**src/rtl/mac_readout.sv**
```systemverilog
// rtl/mac_readout.sv - MAC bank readout sequencer: sample hold, pipelined bank read, output FIFO
// Optional post-readout bank clear is built when READOUT_CLR_EN is defined.
module mac_readout #(
  parameter int N_LAGS       = 32,
  parameter int AW           = 5,
  parameter int GUARD_CYCLES = 34,
  parameter int DEPTH        = 4
) (
  input  logic          clk,
  input  logic          rst_n,
  input  logic          start,
  output logic          busy,
  output logic          sin_hold,
  output logic          rd_en,
  output logic [AW-1:0] rd_addr,
  input  logic [31:0]   rd_data,
  output logic          bank_clr,
  output logic [31:0]   dout,
  output logic [AW-1:0] dout_idx,
  output logic          dout_last,
  output logic          dout_valid,
  input  logic          dout_ready
);

  localparam logic [2:0] S_IDLE  = 3'd0;
  localparam logic [2:0] S_GUARD = 3'd1;
  localparam logic [2:0] S_OPEN  = 3'd2;
  localparam logic [2:0] S_ISSUE = 3'd3;
  localparam logic [2:0] S_DRAIN = 3'd4;
`ifdef READOUT_CLR_EN
  localparam logic [2:0] S_CLR   = 3'd5;
  localparam logic [2:0] S_CWAIT = 3'd6;
`endif

  localparam int CMAX = (GUARD_CYCLES > N_LAGS + 1) ? GUARD_CYCLES : N_LAGS + 1;
  localparam int CW   = $clog2(CMAX + 1);
  localparam int PW   = $clog2(DEPTH);
  localparam int OW   = $clog2(DEPTH + 1);
  localparam int OW1  = OW + 1;

  logic [2:0]    state;
  logic [CW-1:0] cnt;
  logic [AW-1:0] addr;

  // Two-stage in-flight tracker matching the bank's two-edge read latency
  logic          s0_v, s1_v;
  logic [AW-1:0] s0_idx, s1_idx;

  logic [31:0]   fifo_data [DEPTH];
  logic [AW-1:0] fifo_idx  [DEPTH];
  logic [PW-1:0] wr_ptr, rd_ptr;
  logic [OW-1:0] occ;

  logic [OW1-1:0] load_sum;
  logic           issue, capture, pop, last_addr, drained;

  function automatic logic [PW-1:0] ptr_inc(input logic [PW-1:0] p);
    return (p == PW'(DEPTH - 1)) ? '0 : p + PW'(1);
  endfunction

  // Reserving FIFO slots for in-flight words makes overflow impossible
  assign load_sum  = OW1'(occ) + OW1'(s0_v) + OW1'(s1_v);
  assign issue     = (state == S_ISSUE) && (load_sum < OW1'(DEPTH));
  assign capture   = s1_v;
  assign pop       = dout_valid && dout_ready;
  assign last_addr = (addr == AW'(N_LAGS - 1));
  assign drained   = !s0_v && !s1_v && (occ == '0);

  always_ff @(posedge clk or negedge rst_n) begin
    if (!rst_n) begin
      state <= S_IDLE;
      cnt   <= '0;
      addr  <= '0;
    end else begin
      case (state)
        S_IDLE: begin
          if (start) begin
            state <= S_GUARD;
            cnt   <= '0;
            addr  <= '0;
          end
        end
        S_GUARD: begin
          if (cnt == CW'(GUARD_CYCLES - 1)) begin
            state <= S_OPEN;
            cnt   <= '0;
          end else begin
            cnt <= cnt + CW'(1);
          end
        end
        S_OPEN:  state <= S_ISSUE;
        S_ISSUE: begin
          if (issue) begin
            if (last_addr) state <= S_DRAIN;
            else           addr  <= addr + AW'(1);
          end
        end
        S_DRAIN: begin
          if (drained) begin
`ifdef READOUT_CLR_EN
            state <= S_CLR;
`else
            state <= S_IDLE;
`endif
          end
        end
`ifdef READOUT_CLR_EN
        S_CLR: begin
          state <= S_CWAIT;
          cnt   <= '0;
        end
        S_CWAIT: begin
          if (cnt == CW'(N_LAGS)) begin
            state <= S_IDLE;
            cnt   <= '0;
          end else begin
            cnt <= cnt + CW'(1);
          end
        end
`endif
        default: state <= S_IDLE;
      endcase
    end
  end

  always_ff @(posedge clk or negedge rst_n) begin
    if (!rst_n) begin
      s0_v   <= 1'b0;
      s1_v   <= 1'b0;
      s0_idx <= '0;
      s1_idx <= '0;
    end else begin
      s0_v   <= issue;
      s0_idx <= addr;
      s1_v   <= s0_v;
      s1_idx <= s0_idx;
    end
  end

  always_ff @(posedge clk or negedge rst_n) begin
    if (!rst_n) begin
      wr_ptr <= '0;
      rd_ptr <= '0;
      occ    <= '0;
    end else begin
      if (capture) wr_ptr <= ptr_inc(wr_ptr);
      if (pop)     rd_ptr <= ptr_inc(rd_ptr);
      case ({capture, pop})
        2'b10:   occ <= occ + OW'(1);
        2'b01:   occ <= occ - OW'(1);
        default: occ <= occ;
      endcase
    end
  end

  // At full occupancy wr_ptr equals rd_ptr; the head is read before this write lands
  always_ff @(posedge clk) begin
    if (capture) begin
      fifo_data[wr_ptr] <= rd_data;
      fifo_idx[wr_ptr]  <= s1_idx;
    end
  end

  assign busy       = (state != S_IDLE);
  assign sin_hold   = busy;
  assign rd_en      = (state == S_OPEN) || (state == S_ISSUE) ||
                      ((state == S_DRAIN) && (s0_v || s1_v));
  assign rd_addr    = addr;
`ifdef READOUT_CLR_EN
  assign bank_clr   = (state == S_CLR);
`else
  assign bank_clr   = 1'b0;
`endif
  assign dout_valid = (occ != '0);
  assign dout       = dout_valid ? fifo_data[rd_ptr] : '0;
  assign dout_idx   = dout_valid ? fifo_idx[rd_ptr] : '0;
  assign dout_last  = dout_valid && (fifo_idx[rd_ptr] == AW'(N_LAGS - 1));

endmodule

```
**config.mk**
```make
export PLATFORM = asap7
export DESIGN_NAME = mac_readout
export DESIGN_NICKNAME = d
export VERILOG_FILES = /design/src/rtl/mac_readout.sv
export SDC_FILE = /design/constraint.sdc
export NUM_CORES = 1
export LEC_CHECK = 0
export BUFFER_PORTS_ARGS = -buffer_cell BUFx2_ASAP7_75t_R
export CAP_MARGIN = 20
export CELL_PAD_IN_SITES_DETAIL_PLACEMENT = 1
export CELL_PAD_IN_SITES_GLOBAL_PLACEMENT = 1
export CORE_MARGIN = 1.5
export CORE_UTILIZATION = 50
export CORNER = BC
export CTS_BUF_LIST = BUFx16f_ASAP7_75t_R
export CTS_CLUSTER_DIAMETER = 20
export DETAILED_ROUTE_END_ITERATION = 10
export PLACE_DENSITY = 0.95
export SYNTH_ARGS = -nofsm -noshare
export SYNTH_HDL_FRONTEND = slang
export SYNTH_SLANG_ARGS = --single-unit
```
**constraint.sdc**
```tcl
# times in ps, capacitances in fF
create_clock -name clk -period 509 [get_ports clk]
set_input_delay 101.8 -clock clk [delete_from_list [all_inputs] [get_ports clk]]
set_output_delay 101.8 -clock clk [all_outputs]
set_load 3 [all_outputs]
```
Word level (Yosys, flattened, before mapping)
Memory sizes are Yosys's and may differ from the RTL's.
Index checks and enable logic that the tools add are counted.

cells by class
  add/subtract/negate cells = 8
  magnitude comparators = 1
  equal/unequal tests = 17
  muxes and demuxes = 20
  reduce and logical (&&, ||, !) cells = 21

operator list
  kind                   number
  $mux W32               1
  $mux W5                4
  $mux W3                5
  $pmux W3 S5            1
  $mux W6                2
  $ne A2 B2 Y1 const B   6
  $pmux W6 S2            1
  $eq A5 B5 Y1 const B   2
  $pmux W5 S2            1
  $add A6 B1 Y6 const B  1
  $eq A2 B2 Y1 const B   3
  $eq A3 B2 Y1 const B   2
  $eq A6 B6 Y1 const B   1
  $logic_and A1 B1 Y1    6
  $logic_not A3 Y1       2
  $pmux W3 S2            1
  $reduce_bool A2 Y1     3
  $reduce_bool A3 Y1     2
  $add A5 B1 Y5 const B  1
  $reduce_and A5 Y1      1
  $add A2 B1 Y2 const B  2
  $add A3 B1 Y4          1
  $add A4 B1 Y4          1
  $lt A4 B3 Y1 const B   1
  other kinds (11)       16

storage, ports and cells
  flip-flop bits (word level) = 33
  memory bits (writable) = 148
  input bits = 36
  logic and storage cells = 79
  memories = 2

memories
  name       words  width  rd ports  clocked after Yosys merged registers in  wr ports  line  RTL
  fifo_data  4      32     1         0                                        1         49    logic [31:0] fifo_data [DEPTH];
  fifo_idx   4      5      1         0                                        1         50    logic [AW-1:0] fifo_idx [DEPTH];

Logic depth before layout (Yosys ltp)
Gate-level depths: netlist (run 1).

  depth after elaboration = 6
  gate-level depth with buffers = 7
  depth with buffers taken out = 5

Least setup slack after synthesis (run 1)
OpenSTA, ideal clock, no wires.

  kind = reg2out
  start = register rd_ptr[0]
  end = output port dout[10]
  data arrival time = 160.1 ps
  required time = 407.2 ps
  path slack = 247.1 ps
  cell stages (with the launch flop) = 6
  path buffers = 3
  cell sequence = DFFASRHQNx1 > BUFx3 > BUFx4f > BUFx2 > OA211x2 > OA21x2

between the ends
  word-level cells in the longest chain between the ends = 2

RTL lines
  what                      line  RTL
  start: declaration        51    logic [PW-1:0] wr_ptr, rd_ptr;
  start signal: assignment  147   if (pop) rd_ptr <= ptr_inc(rd_ptr);
  $mem_v2 Z4 W32            --
  $mux W32                  175   assign dout = dout_valid ? fifo_data[rd_ptr] : '0;
  end: declaration          18    output logic [31:0] dout,

No other way between the ends.

Final worst setup path (run 1)
  start = register rd_ptr[1]
  end = output port dout_last

between the ends
  word-level cells in the longest chain between the ends = 3

RTL lines
  what                 line  RTL
  $mem_v2 Z4 W5        --
  $eq A5 B5 Y1         177   assign dout_last = dout_valid && (fifo_idx[rd_ptr] == AW'(N_LAGS - 1));
  $logic_and A1 B1 Y1  177
  end: declaration     20    output logic dout_last,

No other way between the ends.

==> flow_summary.yaml, run 1 <==
synth:
  synth_area_leaders: "DFFHQNx1 (35%), AO21x1 (10%), DFFASRHQNx1 (10%), OA211x2 (7.0%), NAND2x1 (6.6%)"
  synth-simple-area-share_pct: 20.5
  synth_xor_area_share_pct: 0.657
  synth_top_area_share_pct: 35.4
  synth_area_per_cell_um2: 0.129
  ys_ff_latch: 181
  synth_area_um2: 122
  ys.flop_type: "DFFHQNx1"
  yosysWarnings: 1
  synth_comb_area_leader: "compound AO/OA/AOI/OAI gates"
  synth_cells: 946
  synth_compound_area_share_pct: 24.2
  async_flop_share_pct: 18.2
  synth_top_area_cell: "DFFHQNx1"
  synth_cell_types: 37
  ys_seq_area_share_pct: 45.6
  synth-adder-area-share_pct: 0.108
hold_path:
  hold_end: "s1_idx[0]"
  hold_path_startpoint: "s0_idx[0]"
  hold_class: "reg -> reg"
  hold_path_depth: 1
die:
  design.core.area_um2: 240
  die_y_um: 18.6
  die_w_um: 18.6
  rows: 57
  start_util_pct: 50.8
  io_pins: 84
  die-area_um2: 347
layout:
  area_delta_synth_final_pct: 12.6
  nets: 1057
  mostFrequentLayoutCell: "DFFHQNx1"
  layout-drive-gt1-share_pct: 33.7
  n_antenna_cell: 0
  final_cell_mix: "DFFHQNx1 (148), AO21x1 (146), INVx1 (111)"
grt:
  m4_usage_pct: 2.37
  grt_use_m3_pct: 18.8
  top_usage_layer: "M3"
  use_m2_pct: 18.8
  grt_util_all_layers_pct: 8.64
  globalRouteOverflowTotal: 0
  grt_max_degree: 73
  grt_pass1_vias: 8139
  grt_pass1_wl_um: 3910
clocking:
  cts_root_buf: "BUFx16f"
  path_clk_slew_ps: 11
  cts_buffer_depth: 2
  htree_levels: 4
  cts_hold_buf: 0
  cts_tree: "built"
  cts_setup_buffers: 0
  post_cts_resized: 0
  cts_buffers: 17
  cts_sinks: 181
  clock_latency_ps: 49
setup_path:
  critPathMaxFanout: 37
  required_ps: 407
  r2r_cells: 6
  r2r-end: "state[0]"
  startpoint_type: "register"
  critPathKind: "reg -> out"
  reg2reg_from: "occ[0]"
  r2r_setup_slack_ps: 225
  end_kind: "output pin"
  critPathArrivalTime_ps: 295
detailed_routing:
  first_pass_iters: 4
  drc: 0
  post_drt_wl_per_cell_um: 2.15
  wl_um: 2470
  drt-initial-drc-count: 226
  ant_nets: 0
  via_count: 8175
  via_per_inst: 7.12
sta:
  slew_headroom_pct: 37.5
  skew_ps: 6.98
  worstMarginPinSlew_ps: 200
  finalCriticalPeriod_ps: 397
  fmax_mhz: 2520
  post-route-period-util_pct: 77.9
  setup_viol: 0
  tns_ps: 0
  slew_violations: 0
  rsz0062_at_grt: "no"
  final_hold_viol_count: 0
placement:
  gp_congestion: 0.527
  hpwl_um: 1550
  portBuffers: 82
outcome:
  status: "completed"
power:
  vdd_ir_drop_max_mv: 8.15
  p_per_area_nw_per_um2: 23500
  fin_total_pwr_mw: 3.23
  p_leak_nw: 83.5
flow_run:
  maxCapViolCount: 0
kinds of logic (layout without fill, tap and decap cells):
family	count (synthesis)	in the layout
fa+ha+maj	1	1
other cells	2	34
compound gates	296	296
xor+xnor	5	5
buf+inv	180	236
simple gates	281	281
flops	181	181
worst max path at each step:
| stage | start | to | slack (ps) | cells past startpoint |
|---|---|---|---|---|
| detailed placement | rd_ptr[1] | dout_last | 169 | 6 |
| global route | rd_ptr[1] | dout_last | 104 | 6 |
| floorplan | rd_ptr[0] | dout[10] | 247 | 5 |
| finish | rd_ptr[1] | dout_last | 112 | 6 |
| CTS | rd_ptr[1] | dout_last | 116 | 6 |
| global placement | rd_ptr[1] | dout_last | 170 | 6 |
metrics by stage:
| stage | cell area (um^2) | hold WS [ps] | worst slack (ps) | util [%] | instances |
|---|---|---|---|---|---|
| after floorplan | 123 | 30.8 | 247 | - | 978 |
| after global placement | 128 | 31.1 | 170 | 53.1 | 1111 |
| after detailed placement | 129 | 31.5 | 169 | 53.6 | 1115 |
| after CTS | 137 | 28.3 | 116 | 57.1 | 1147 |
| after global routing | 137 | 27.7 | 104 | 57.2 | 1148 |
| final | 137 | 26.5 | 112 | 57.2 | 1148 |
registers in the layout, summed over array words and instances, names as in the netlist:
register,flops
capture,1
cnt,6
fifo_data,128
fifo_idx,20
occ,3
rd_addr,5
rd_ptr,2
s0_idx,5
s0_v,1
s1_idx,5
state,3
wr_ptr,2
worst max-delay path: stages (launching register included):
cell,delay (ps)
DFFASRHQNx1,42
INVx1,67
OA211x2,65
AO21x1,19
AND4x1,15
AND2x2,15
BUFx2,17
area by class of cell:
cell class,count,area [um^2]
repair buffers,93,8.11
clock inverters,11,1.56
well taps,114,3.32
fillers,1668,103
inverters,111,4.87
flip-flops and latches,181,55.7
multi-input cells,583,55.6
tie cells,34,1.49
clock buffers,21,6.74
power by group:
group | switching (mW) | internal (mW)
combinational | 0.696 | 0.763
sequential | 0.184 | 0.960
clock | 0.243 | 0.388
total | 1.12 | 2.11
synth_stat cells (2+ instances only):
library cell,instances
AND2x2,78
AND3x1,13
AND4x1,4
AO21x1,146
AO21x2,2
AOI21x1,5
BUFx2,49
BUFx3,9
BUFx4f,5
BUFx6f,6
DFFASRHQNx1,33
DFFHQNx1,148
INVx1,110
NAND2x1,92
NAND3x1,2
NOR2x1,72
OA211x2,73
OA21x2,55
OAI21x1,10
OR2x2,4
OR3x1,8
OR4x1,3
OR5x1,2
XNOR2x2,4
per-layer routing:
metal,wire length (um),vias to the layer above
M7,0,-
M6,0,0
M5,61,0
M4,190,58
M3,1280,371
M2,935,4540
M1,-,3206
(Power assumes the default switching activity.)
==> run 2, diff against run 1 <==
ABC_AREA = 1   (was not set)
CORE_UTILIZATION = 48   (was 50)
PLACE_DENSITY = 0.93   (was 0.95)
clock period = 377 ps   (was 509 ps; I/O delays follow)
==> run 2 against run 1 <==
Final cell count shrank 3.5%. Non-clock buffer count grew 2. Sequential share of layout area shrank 0.10 points. Core utilization decreased by 1.6 points. Clock power grew 37%. Hold slack better by 4.8 ps. Cell area rose by 0.25%. Sequential power grew 32%. Setup slack got worse by 76 ps. Highest routed layer unchanged.
==> flow_summary.yaml, run 2 <==
outcome:
  status: "completed"
placement:
  gp_congestion: 0.539
  dp_cells: 1076
  dpl_cell_area_um2: 128
  hpwl_um: 1550
  portBuffers: 82
layout:
  layout-drive-gt1-share_pct: 24.2
  largest_reg_flops: 128
  top_regs: "fifo_data (128), fifo_idx (20), cnt (6)"
  area_delta_synth_final_pct: 14.2
  final_cell_mix: "AO21x1 (224), DFFHQNx1 (148), NAND2x1 (98)"
  n_antenna_cell: 0
  mostFrequentLayoutCell: "AO21x1"
  top_register: "fifo_data"
  final_area_um2: 138
  fin_cells: 1108
  nets: 1015
power:
  fin_total_pwr_mw: 4.27
  p_leak_nw: 77.7
  vdd_ir_drop_max_mv: 9.67
  p_per_area_nw_per_um2: 31000
hold_path:
  hold_class: "reg -> reg"
flow_run:
  maxCapViolCount: 0
clocking:
  path_clk_slew_ps: 11
  htree_levels: 4
  cts_tree: "built"
  cts_setup_buffers: 0
  cts_hold_buf: 0
  post_cts_resized: 0
  cts_sinks: 181
  clock_latency_ps: 47
  cts_buffers: 17
  cts_buffer_depth: 2
  cts_root_buf: "BUFx16f"
synth:
  synth_area_um2: 121
  async_flop_share_pct: 18.2
  synth_cells: 896
  synth_area_per_cell_um2: 0.135
  synth_area_leaders: "DFFHQNx1 (36%), AO21x1 (16%), DFFASRHQNx1 (10%), NAND2x1 (7.2%), NOR2x1 (6.8%)"
  synth_most_common_cell: "AO21x1"
  synth_commonest_cells: "AO21x1 (224), DFFHQNx1 (148), NAND2x1 (99)"
  synth_cell_types: 32
  synth_top_area_cell: "DFFHQNx1"
  ys.flop_type: "DFFHQNx1"
  yosysWarnings: 1
  ys_seq_area_share_pct: 46.2
  synth_top_area_share_pct: 35.8
  ys_ff_latch: 181
die:
  die-area_um2: 355
  die_w_um: 18.8
  design.core.area_um2: 248
  rows: 58
  die_y_um: 18.8
  io_pins: 84
  start_util_pct: 48.7
sta:
  final_hold_viol_count: 0
  slew_headroom_pct: 51.1
  fmax_mhz: 2930
  tns_ps: 0
  worstMarginPinSlew_ps: 156
  setup_viol: 0
  rsz0062_at_grt: "no"
  skew_ps: 4.37
  timing.hold.ws_ps: 31.3
  slew_violations: 0
  finalCriticalPeriod_ps: 341
  post-route-period-util_pct: 90.5
detailed_routing:
  post_drt_wl_per_cell_um: 2.15
  ant_nets: 0
  via_per_inst: 7.15
  via_count: 7925
  drt-initial-drc-count: 220
  first_pass_iters: 4
  wl_um: 2390
  drc: 0
setup_path:
  max_stage_delay_ps: 62
  slowest_stage: "BUFx3"
  critPathArrivalTime_ps: 266
  startpoint_type: "register"
  end_kind: "output pin"
  critPathKind: "reg -> out"
  required_ps: 302
  critical_path.cell_chain: "BUFx3, AO21x1, AO21x1, NAND2x1, NAND2x1, NOR3x1, BUFx2"
  critPathMaxFanout: 79
grt:
  globalRouteOverflowTotal: 0
  grt_util_all_layers_pct: 8.10
  grt_pass1_wl_um: 3870
  grt_max_degree: 80
  grt_pass1_vias: 7743
[run 2: cell count changes in the layout (fill, tap and decap cells not counted), sizes merged, moves of 7 or more]
cell / change
AO21: +76
NOR2: +26
INV: -69
AND2: -61
OAI21: +10
AOI21: +39
OA21: +10
OA211: -73
NAND2: +11
OR3: -7
[run 2: cells by family (layout without fill, tap and decap cells)]
logic type	after synthesis	count (layout)	synth area share (%)
buffers and inverters	109	173	5.93
DFF	181	181	46.2
AOI/OAI and AO/OA	359	359	28.6
xor gates and xnor gates	8	8	1.06
other	2	34	0.0726
and+or+nand+nor	237	237	18.2
[run 2: critical path, delay by kind of cell, from the launching register on]
kind                   cells  cell delay, ps
AOI/OAI and AO/OA          2              51
buffers and inverters      2              81
and+or+nand+nor            3              35
DFF                        1              45
[run 2: routing by layer]
layer  vias to the layer above  GRT usage (%)  wire length, um  share of wire [%]
M7                           -              0                0                  0
M5                           0           2.12               62                2.6
M3                         319           17.0             1230                 52
M6                           0              0                0                  0
M1                        3105              -                -                  -
M4                          60           1.91              154                6.5
M2                        4441           18.3              933                 39
[run 2: worst paths after layout]
| kind | slack (ps) | depth (start not counted) | end | from |
|---|---|---|---|---|
| min in group asynchronous | 43 | 1 | cnt[4] | rst_n |
| min | 31 | 1 | s1_idx[3] | s0_idx[3] |
| max in group asynchronous | 305 | 1 | s0_idx[1] | rst_n |
| max | 36 | 7 | dout_last | rd_ptr[0] |
| min reg2reg | 31 | 1 | s1_idx[3] | s0_idx[3] |
| max reg2reg | 128 | 5 | fifo_data[2][12] | wr_ptr[1] |
[run 2: power by group]
group	total (mW)	switching, mW	leakage, nW	internal (mW)
clock	0.866	0.370	7.63	0.496
combinational	1.91	0.980	43.3	0.933
sequential	1.50	0.252	26.8	1.24
[run 2: cell type report]
class                           instances  area [um^2]
Fill cell                            1652          110
Multi-Input combinational cell        604         57.9
Sequential cell                       181         55.7
Timing Repair Buffer                   95         7.35
Clock buffer                           19         6.09
Clock inverter                         13         3.56
Tap cell                              116         3.38
Inverter                               46         2.26
Tie cell                               34         1.49
[run 2: metrics by stage]
| step | utilization [%] | setup WS, ps |
|---|---|---|
| after CTS | 55.6 | 29.7 |
| after detailed placement | 51.7 | 83.5 |
| final | 55.6 | 35.9 |
| after global routing | 55.6 | 26.3 |
| after floorplan | - | 145 |
| after global placement | 51.7 | 85.1 |
